## src/rtl/logic_unit_arbiter.sv

```systemverilog
// logic_unit_arbiter
// Shares one external combinational 32-bit logic unit between NREQ issue
// slots. A round-robin arbiter picks one requesting slot per cycle and drives
// its op/operands to the LU through the lu_* ports. The LU result is captured
// in a single result register tagged with the requester ID, which then feeds
// writeback through a valid/ready handshake.
//
// Ports:
//   clk, rst_n           clock (rising edge), asynchronous active-low reset
//   req_valid/req_ready  per-slot request handshake (req_ready one-hot or zero)
//   req_op/req_a/req_b   packed per-slot op (3b) and operands (WIDTH)
//   lu_op/lu_a/lu_b      operands to the shared LU (zero when nothing granted)
//   lu_c                 combinational LU result
//   res_valid/res_ready  result handshake towards writeback
//   res_data/res_id      registered result and the slot that issued it
//   stall_cnt            (LUARB_STALL_CNT_EN only) saturating count of cycles
//                        with res_valid & ~res_ready
//
// Optional feature macro: LUARB_STALL_CNT_EN

module logic_unit_arbiter #(
  parameter int unsigned NREQ  = 4,
  parameter int unsigned WIDTH = 32,
  parameter int unsigned IDW   = 2
) (
  input  logic                  clk,
  input  logic                  rst_n,
  input  logic [NREQ-1:0]       req_valid,
  output logic [NREQ-1:0]       req_ready,
  input  logic [3*NREQ-1:0]     req_op,
  input  logic [WIDTH*NREQ-1:0] req_a,
  input  logic [WIDTH*NREQ-1:0] req_b,
  output logic [2:0]            lu_op,
  output logic [WIDTH-1:0]      lu_a,
  output logic [WIDTH-1:0]      lu_b,
  input  logic [WIDTH-1:0]      lu_c,
  output logic                  res_valid,
  input  logic                  res_ready,
  output logic [WIDTH-1:0]      res_data,
  output logic [IDW-1:0]        res_id
`ifdef LUARB_STALL_CNT_EN
  ,
  output logic [15:0]           stall_cnt
`endif
);

  localparam int unsigned OPW  = 3;
  localparam int unsigned CNTW = 16;

  typedef enum logic {
    EMPTY = 1'b0,
    FULL  = 1'b1
  } state_e;

  state_e           state_q, state_d;
  logic [IDW-1:0]   rr_q, rr_d;
  logic [WIDTH-1:0] res_data_q, res_data_d;
  logic [IDW-1:0]   res_id_q, res_id_d;

  logic             can_accept;
  logic             gnt_found;
  logic [IDW-1:0]   gnt_idx;
  logic [IDW-1:0]   cand_idx;
  int unsigned      cand;
  logic             accept;

  // Output register is free, or is being drained this very cycle.
  assign can_accept = (state_q == EMPTY) | (res_ready & (state_q == FULL));

  // Round-robin search: first valid slot starting at rr_q, wrapping to 0.
  always_comb begin
    gnt_found = 1'b0;
    gnt_idx   = '0;
    cand      = 0;
    cand_idx  = '0;
    for (int unsigned k = 0; k < NREQ; k++) begin
      cand = 32'(rr_q) + k;
      if (cand >= NREQ) cand = cand - NREQ;
      cand_idx = IDW'(cand);
      if (!gnt_found && req_valid[cand_idx]) begin
        gnt_found = 1'b1;
        gnt_idx   = cand_idx;
      end
    end
  end

  // Reset gating keeps req_ready low while rst_n is asserted.
  assign accept = gnt_found & can_accept & rst_n;

  // Grant one-hot and operand mux; all zero when nothing is accepted.
  always_comb begin
    req_ready = '0;
    lu_op     = '0;
    lu_a      = '0;
    lu_b      = '0;
    if (accept) begin
      req_ready[gnt_idx] = 1'b1;
      lu_op = req_op[32'(gnt_idx)*OPW +: OPW];
      lu_a  = req_a[32'(gnt_idx)*WIDTH +: WIDTH];
      lu_b  = req_b[32'(gnt_idx)*WIDTH +: WIDTH];
    end
  end

  // Next-state: load on accept, drain to EMPTY when writeback takes the result.
  always_comb begin
    state_d    = state_q;
    rr_d       = rr_q;
    res_data_d = res_data_q;
    res_id_d   = res_id_q;
    if (accept) begin
      state_d    = FULL;
      res_data_d = lu_c;
      res_id_d   = gnt_idx;
      if (gnt_idx == IDW'(NREQ - 1)) rr_d = '0;
      else                           rr_d = gnt_idx + IDW'(1);
    end else if ((state_q == FULL) && res_ready) begin
      state_d = EMPTY;
    end
  end

  // State and result registers.
  always_ff @(posedge clk or negedge rst_n) begin
    if (!rst_n) begin
      state_q    <= EMPTY;
      rr_q       <= '0;
      res_data_q <= '0;
      res_id_q   <= '0;
    end else begin
      state_q    <= state_d;
      rr_q       <= rr_d;
      res_data_q <= res_data_d;
      res_id_q   <= res_id_d;
    end
  end

  assign res_valid = (state_q == FULL);
  assign res_data  = res_data_q;
  assign res_id    = res_id_q;

`ifdef LUARB_STALL_CNT_EN
  logic [CNTW-1:0] stall_cnt_q, stall_cnt_d;

  // Saturating count of cycles where writeback back-pressures a valid result.
  always_comb begin
    stall_cnt_d = stall_cnt_q;
    if ((state_q == FULL) && !res_ready && (stall_cnt_q != '1))
      stall_cnt_d = stall_cnt_q + CNTW'(1);
  end

  always_ff @(posedge clk or negedge rst_n) begin
    if (!rst_n) stall_cnt_q <= '0;
    else        stall_cnt_q <= stall_cnt_d;
  end

  assign stall_cnt = stall_cnt_q;
`endif

endmodule

```

## config.mk

```make
export PLATFORM = asap7
export DESIGN_NAME = logic_unit_arbiter
export DESIGN_NICKNAME = d
export VERILOG_FILES = /design/src/rtl/logic_unit_arbiter.sv
export SDC_FILE = /design/constraint.sdc
export NUM_CORES = 1
export LEC_CHECK = 0
export ABC_AREA = 0
export BUFFER_PORTS_ARGS = -buffer_cell BUFx2_ASAP7_75t_R
export CORE_UTILIZATION = 43
export CORNER = BC
export DETAILED_ROUTE_END_ITERATION = 6
export PLACE_DENSITY = 0.9
export SLEW_MARGIN = 25
export SYNTH_ARGS = -nofsm -noshare
export SYNTH_HDL_FRONTEND = slang
export SYNTH_SLANG_ARGS = --single-unit
```

## constraint.sdc

```tcl
# times in ps, capacitances in fF
create_clock -name clk -period 280 [get_ports clk]
set_clock_uncertainty 15 [all_clocks]
set_input_delay 28 -clock clk [delete_from_list [all_inputs] [get_ports clk]]
set_output_delay 28 -clock clk [all_outputs]
set_load 2 [all_outputs]
```

==> results.toml, run 1 <==
[yosys]
avgSynthCellArea_um2 = 0.118
synth_xor_area_frac = 0
yosys_warnings = 1
synth_area_leaders = "AO22x1 (39%), AND2x2 (22%), DFFASRHQNx1 (21%), BUFx2 (6.4%), AO21x1 (4.8%)"
synthAdderAreaFrac = 0
synth_compound_area_frac = 0.460
yosys.area.top_type = "AO22x1"
synth_comb_area_leader = "compound AO/OA/AOI/OAI gates"
ys_ff_latch = 37
syn_inst = 570
yosysTopAreaCellShare = 0.391
netlist_area_um2 = 67.5
synthSimpleGateAreaFrac = 0.228
seq_area_frac_synth = 0.208
ys_types = 22

[clock_network]
cts-htree-levels = 2
cts.sinks = 37
cts_buffers = 5
cts_tree = "built"
cts.clk_slew.worst_paths_ps = 17
cts-root-buf = "BUFx4"
cts_buffer_depth = 2
clk_latency_ps = 42

[timing]
setup_viol_count_final = 68
hold_ws_ps = 0.869
slew-limit-headroom = 0.534
finalWorstSetupSlack_ps = -46.2
worstMarginPinSlew_ps = 149
finalHoldViolations = 0
fin_crit_sh = 1.16
rsz0062_at_grt = "yes"
max_clock_freq_mhz = 3070
timing.setup.tns_ps = -1945
drv_slew = 0
timing.final.crit_period_ps = 326

[grt]
grt_usage = 0.144
grt_overflow = 0
grt_pass1_vias = 7506
grt_pass1_wl_um = 3890
grt_start_max_net_pins = 88

[worst_hold_path]
worstHoldPathType = "input pin to flop"

[final_layout]
synthToLayoutAreaGrowth_pct = 65.7
fillers = 682
antenna_cells = 0
final_cell_count_no_fill = 1136
final_util = 0.722
final_nets = 1350
drive_gt1_frac = 0.679
multi_input_area_um2 = 49.4
fin_area_um2 = 112
regArea_um2 = 14.0

[setup_path]
criticalPathCategory = "flop to primary output"
crit_fanout = 85
start_kind = "flop"
worst-endpoint-required_ps = 237
critPathArrivalTime_ps = 283
endpoint_kind = "primary output"

[detailed_routing]
drt-total-wl_um = 3040
wl_per_cell_um = 2.67
vias_per_cell = 7.37
vias = 8369
drc = 0
drt.antenna.violating_nets = 0
first_iter_violations = 251
drt_pass1_iterations = 4

[power_and_ir_drop]
power.total_mw = 1.51
power_density_nw_per_um2 = 13500
ir_worst_vdd_uv = 4170
p_leak_nw = 70.7

[placement]
io_buffers = 412
dp.cells = 1062
place_ws_ps = 23.0
gp_congestion = 0.632
dpl.hpwl_um = 2050
dpl-instance-area_um2 = 98.6

[die]
die_x_um = 14.5
die_y_um = 14.5
rows = 46
initial_core_util = 0.436
die-area_um2 = 211
core_area_um2 = 155
ios = 413

[run_status]
outcome = "complete, but fails checks"
violations = "setup timing"

[run]
drv_cap = 0
[worst paths after layout]
kind | slack, ps | cells after the start | end | start
worst min-delay path | 0.9 | 4 | res_valid$_DFFE_PN0P_ | res_ready
worst max-delay path | -46 | 7 | lu_b[0] | rr_q[1]$_DFFE_PN0P_
min in group asynchronous | 4 | 3 | res_data[11]$_DFFE_PN0P_ | rst_n
max in group asynchronous | 222 | 3 | res_data[24]$_DFFE_PN0P_ | rst_n
worst min register to register | 27 | 1 | res_id[1]$_DFFE_PN0P_ | res_id[1]$_DFFE_PN0P_
worst max register to register | 67 | 6 | rr_q[1]$_DFFE_PN0P_ | rr_q[1]$_DFFE_PN0P_
[what timing repair did]
| item | 4_1_cts | 5_1_grt |
|---|---|---|
| setup endpoints to repair | 68 | 68 |
| hold buffers | 34 | 0 |
| gates resized for setup | 29 | 160 |
| setup buffers | 0 | 11 |
| pin swaps | 0 | 13 |
| hold endpoints to repair | 70 | 0 |
| cloned | 0 | 21 |
[cells by family after synthesis]
logic type / Yosys count
compound gates: 249
simple gates: 176
buf+inv: 107
flops: 37
other cells: 1
[registers in the layout, summed over array words and instances (netlist names)]
name	flops
res_data	32
res_id	2
rr_q	2
res_valid	1
[synth_stat cells]
library cell	count
AND2x2	169
AND3x1	2
AND3x2	1
AO21x1	37
AO221x1	1
AO22x1	201
AO22x2	1
AOI211x1	2
AOI21x1	2
AOI22x1	1
BUFx2	59
BUFx3	3
BUFx6f	4
DFFASRHQNx1	37
INVx1	41
NAND2x1	1
NOR2x1	1
OA211x2	3
OAI21x1	1
OR3x1	1
OR4x1	1
TIEHIx1	1
[power breakdown]
| part | internal (mW) | leakage, nW | switching (mW) |
|---|---|---|---|
| Combinational | 0.633 | 65.5 | 0.486 |
| Clock | 0.0986 | 0.913 | 0.0667 |
| Sequential | 0.207 | 4.28 | 0.0150 |
[area by class of cell]
class	instances	area share
tap	92	0.0240
multi-input combinational	427	0.441
timing repair buffer	494	0.369
clock buffer	8	0.00977
inverter	41	0.0160
sequential	37	0.125
tie	37	0.0145
[metal layers]
metal / wire length [um] / vias to the layer above / global-route usage
M1: - / 2979 / -
M2: 783 / 4137 / 0.269
M6: 5 / 6 / 0
M5: 276 / 10 / 0.0754
M3: 1380 / 972 / 0.280
M4: 582 / 265 / 0.0843
M7: 9 / - / 0
[worst max-delay path, stage by stage (launching register included)]
cell	delay, ps
DFFASRHQNx1	46
BUFx3	17
AO21x1	17
AOI22x1	12
BUFx12	25
AO22x1	41
AO22x1	20
BUFx2	16
[cell usage in the layout, fill, tap and decap left out, drive strengths merged]
cell       Yosys  layout
OR4            1       1
OAI21          1       1
AOI211         2       2
NAND2          1       1
AND2         169     169
BUF           66     502
OA211          3       3
AOI22          1       1
AO22         202     202
AO21          37      37
TIEHI          1      37
DFFASRHQN     37      37
AO221          1       1
AOI21          2       2
OR3            1       3
NOR2           1       1
AND3           3       3
INV           41      41
(Power assumes the default switching activity.)
==> run 2: changes to the inputs <==
--- a/config.mk
+++ b/config.mk
@@ -7,9 +7,11 @@
 export LEC_CHECK = 0
 export ABC_AREA = 0
 export BUFFER_PORTS_ARGS = -buffer_cell BUFx2_ASAP7_75t_R
+export CORE_ASPECT_RATIO = 1.75
 export CORE_UTILIZATION = 43
 export CORNER = BC
 export DETAILED_ROUTE_END_ITERATION = 6
+export HOLD_SLACK_MARGIN = 2.0
 export PLACE_DENSITY = 0.9
 export SLEW_MARGIN = 25
 export SYNTH_ARGS = -nofsm -noshare
==> results.toml, run 2 (synthesis results as in run 1) <==
[setup_path]
criticalPathCategory = "flop to primary output"
rrSetupSlack_ps = 60
endpoint_kind = "primary output"
critPathArrivalTime_ps = 258
crit_fanout = 18
start_kind = "flop"
worst-endpoint-required_ps = 237

[timing]
drv_slew = 0
setup_viol_count_final = 68
fin_crit_sh = 1.07
rsz0062_at_grt = "yes"
timing.final.crit_period_ps = 301
finalHoldViolations = 0
worstMarginPinSlew_ps = 87.1
slew-limit-headroom = 0.728
max_clock_freq_mhz = 3330
finalWorstSetupSlack_ps = -20.7
timing.setup.tns_ps = -1117

[final_layout]
final_common_cell = "BUFx2"
final_cell_mix = "BUFx2 (393), AO22x1 (177), AND2x2 (160), BUFx3 (69), INVx1 (39)"
multi_input_area_um2 = 47.5
antenna_cells = 0
fillers = 703
regArea_um2 = 14.0
largest_reg_flops = 32
synthToLayoutAreaGrowth_pct = 62.4
final_nets = 1344
drive_gt1_frac = 0.675

[grt]
grt_usage = 0.145
grt_pass1_wl_um = 3960
grt_pass1_vias = 7537
grt_overflow = 0
grt_start_max_net_pins = 69

[die]
die_y_um = 18.6
die-area_um2 = 213
ios = 413
core_area_um2 = 155
rows = 61
die_x_um = 11.5
initial_core_util = 0.436

[detailed_routing]
drc = 0
drt_pass1_iterations = 4
first_iter_violations = 162
vias = 8172
wl_per_cell_um = 2.48
drt-total-wl_um = 2880
vias_per_cell = 7.04
drt.antenna.violating_nets = 0

[clock_network]
cts_buffers = 5
cts.sinks = 37
cts-root-buf = "BUFx4"
cts.clk_slew.worst_paths_ps = 17
cts-htree-levels = 2
clk_latency_ps = 42
cts_buffer_depth = 2
cts_tree = "built"

[run_status]
outcome = "complete, but fails checks"
violations = "setup timing"

[worst_hold_path]
worstHoldPathType = "input pin to flop"

[power_and_ir_drop]
power_density_nw_per_um2 = 13200
ir_worst_vdd_uv = 4190
power.total_mw = 1.45
p_leak_nw = 65.1

[placement]
io_buffers = 412
gp_congestion = 0.566
dpl.hpwl_um = 2110
place_ws_ps = 23.0

[run]
drv_cap = 0
## run 2: timing repair
| item | 4_1_cts | 5_1_grt |
|---|---|---|
| hold endpoints to repair | 70 | 0 |
| pin swaps | 0 | 8 |
| hold buffers | 35 | 0 |
| setup buffers | 0 | 11 |
| gates resized for setup | 45 | 104 |
| cloned | 0 | 12 |
| setup endpoints to repair | 68 | 69 |
## run 2: final cells by class
class	count	share of cell area
multi-input combinational	425	0.433
timing repair buffer	490	0.368
sequential	37	0.128
tap	122	0.0324
inverter	41	0.0166
tie	37	0.0148
clock buffer	7	0.00691
clock inverter	1	0.000665
## run 2: worst max-delay path: stages, from the launching register on
cell and delay [ps]:
DFFASRHQNx1 48, BUFx3 19, AO21x1 19, AO221x2 33, BUFx6f 19, BUFx12f 16, AO22x1 20, AO22x1 20
BUFx3 15
## run 2: worst paths after layout
check	startpoint	to	cells past startpoint
max reg2reg	res_valid$_DFFE_PN0P_	res_data[7]$_DFFE_PN0P_	5
max in group asynchronous	rst_n	res_data[6]$_DFFE_PN0P_	3
min	lu_c[10]	res_data[10]$_DFFE_PN0P_	4
min reg2reg	res_id[1]$_DFFE_PN0P_	res_id[1]$_DFFE_PN0P_	1
max	rr_q[1]$_DFFE_PN0P_	lu_a[29]	8
min in group asynchronous	rst_n	res_data[18]$_DFFE_PN0P_	3
## run 2: through the flow
| stage | area (um2) | util | std cells | hold slack [ps] |
|---|---|---|---|---|
| after floorplan | 69.1 | - | 606 | -3.90 |
| after global placement | 99.6 | 0.644 | 1094 | 24.8 |
| after detailed placement | 99.6 | 0.644 | 1094 | 25.3 |
| after CTS | 104 | 0.673 | 1137 | 4.97 |
| after global routing | 110 | 0.709 | 1160 | 4.65 |
| final | 110 | 0.709 | 1160 | 5.03 |
## run 2: report_power, final
group | internal (mW) | switching [mW]
logic | 0.614 | 0.478
clock network | 0.0652 | 0.0695
registers | 0.207 | 0.0153
## run 2: layer usage
layer | part of all wire | routed length [um] | GRT usage
M5 | 0.10 | 290 | 0.0837
M3 | 0.45 | 1280 | 0.273
M2 | 0.28 | 805 | 0.293
M4 | 0.17 | 495 | 0.0650
M7 | 0 | 0 | 0
M6 | 0 | 0 | 0
==> run 3: changes to the inputs <==
==> constraint.sdc (replaced) <==
# times in ps, capacitances in fF
create_clock -name clk -period 280 [get_ports clk]
set_clock_uncertainty 15 [all_clocks]
set_input_delay 70 -clock clk [delete_from_list [all_inputs] [get_ports clk]]
set_output_delay 70 -clock clk [all_outputs]
set_load 2 [all_outputs]
==> results.toml, run 3 (synthesis results as in run 1) <==
[run_status]
outcome = "complete, but fails checks"
violations = "setup timing"

[detailed_routing]
dr_wl_m3_um = 1260
drt_pass1_iterations = 4
vias = 7954
wl_per_cell_um = 2.44
wl_m4_um = 466
drt.antenna.violating_nets = 0
wl_m2_um = 752
drt-total-wl_um = 2760
drc = 0
first_iter_violations = 230
vias_per_cell = 7.02

[grt]
grt_start_max_net_pins = 46
grt_pass1_wl_um = 3870
grt_pass1_vias = 7273
grt_usage = 0.141
grt_overflow = 0

[worst_hold_path]
worstHoldPathType = "flop to flop"
min_from = "res_id[1]$_DFFE_PN0P_"
holdPathEnd = "res_id[1]$_DFFE_PN0P_"
hold_depth = 1

[setup_path]
cp-startpoint = "rr_q[1]$_DFFE_PN0P_"
endpoint_kind = "primary output"
critPathArrivalTime_ps = 264
worst-endpoint-required_ps = 195
criticalPathCategory = "flop to primary output"
start_kind = "flop"
rrSetupSlack_ps = 58
r2r-start = "rr_q[1]$_DFFE_PN0P_"
reg2regPathDepth = 8
crit_fanout = 11
reg2reg_to = "res_id[0]$_DFFE_PN0P_"

[power_and_ir_drop]
p_leak_nw = 63.3
ir_worst_vdd_uv = 4430
power.total_mw = 1.51
power_density_nw_per_um2 = 14000

[clock_network]
cts-root-buf = "BUFx4"
hold_buffers = 0
cts-htree-levels = 2
cts.sinks = 37
cts_tree = "built"
clk_latency_ps = 41
cts_buffer_depth = 2
cts_buffers = 5
cts.clk_slew.worst_paths_ps = 18

[final_layout]
final_util = 0.697
antenna_cells = 0
fin_area_um2 = 108
drive_gt1_frac = 0.717
final_cell_mix = "BUFx2 (358), AND2x2 (169), AO22x1 (125), AO22x2 (77), BUFx3 (72)"
synthToLayoutAreaGrowth_pct = 59.8
final_common_cell = "BUFx2"
largest_reg_flops = 32
final_cell_count_no_fill = 1133
final_nets = 1317

[die]
die-area_um2 = 213
die_x_um = 11.5
ios = 413
rows = 61
core_area_um2 = 155
initial_core_util = 0.436
die_y_um = 18.6

[placement]
dpl-instance-area_um2 = 102
dpl.hpwl_um = 2150
gp_congestion = 0.580
dp.cells = 1108
io_buffers = 412

[timing]
rsz0062_at_grt = "yes"
drv_slew = 0
worstMarginPinSlew_ps = 82.0
max_clock_freq_mhz = 2870
slew-limit-headroom = 0.744
finalHoldViolations = 0
hold_ws_ps = 25.9
finalWorstSetupSlack_ps = -68.6
timing.final.crit_period_ps = 349
setup_viol_count_final = 71
fin_crit_sh = 1.25

[run]
drv_cap = 0
[run 3: changes by cell type in the layout (fill, tap and decap cells not counted), moves of 2 or more]
cell / previous run / this run
BUFx6f: 12 / 24
AND2x4: 9 / 0
AND2x2: 160 / 169
AO22x1: 177 / 125
BUFx3: 69 / 72
BUFx2: 393 / 358
AO22x2: 25 / 77
BUFx12f: 13 / 8
BUFx12: 0 / 2
[run 3: how the worst max path moves through the flow]
stage / to / slack [ps] / depth (start not counted)
4_1_cts: lu_a[22] / -65 / 7
3_3_place_gp: lu_a[22] / -46 / 8
5_1_grt: lu_a[20] / -76 / 8
2_1_floorplan: lu_a[0] / -26 / 7
3_5_place_dp: lu_a[22] / -47 / 8
6_report: lu_a[20] / -69 / 8
[run 3: per-stage QoR]
| stage | setup TNS (ps) | worst slack [ps] |
|---|---|---|
| global placement | -3088 | -45.6 |
| floorplan | -1354 | -25.7 |
| finish | -4505 | -68.6 |
| CTS | -4156 | -65.4 |
| global route | -5021 | -76.1 |
| detailed placement | -3390 | -47.4 |
[run 3: layout make-up]
class | count | area (um2)
clock buffer | 8 | 1.05
fill | 720 | 46.8
inverter | 41 | 1.81
multi-input combinational | 425 | 47.7
sequential | 37 | 14.0
tap | 122 | 3.56
tie | 37 | 1.62
timing repair buffer | 463 | 38.2
[run 3: power breakdown]
part,switching (mW),internal (mW)
Sequential,0.0159,0.207
Combinational,0.485,0.646
Clock,0.0663,0.0952
[run 3: critical path, cell delays in order, from the launching register on]
cell         delay [ps]
DFFASRHQNx1          53
AND2x2               21
AO21x1               19
AO221x2              33
BUFx6f               19
BUFx6f               16
AO22x1               20
AO22x1               20
BUFx2                16
[run 3: timing repair]
item                                    4_1_cts  5_1_grt
setup buffers                                 1        5
resized for setup                             5      146
pin swaps                                     0       14
endpoints found under the setup margin       71       71
cloned                                        1       10
[run 3: routing by layer]
layer	up-vias	GRT usage	part of all wire
M1	2909	-	-
M2	3960	0.281	0.27
M3	842	0.269	0.46
M4	243	0.0669	0.17
M5	0	0.0818	0.10
M6	0	0	0
M7	-	0	0
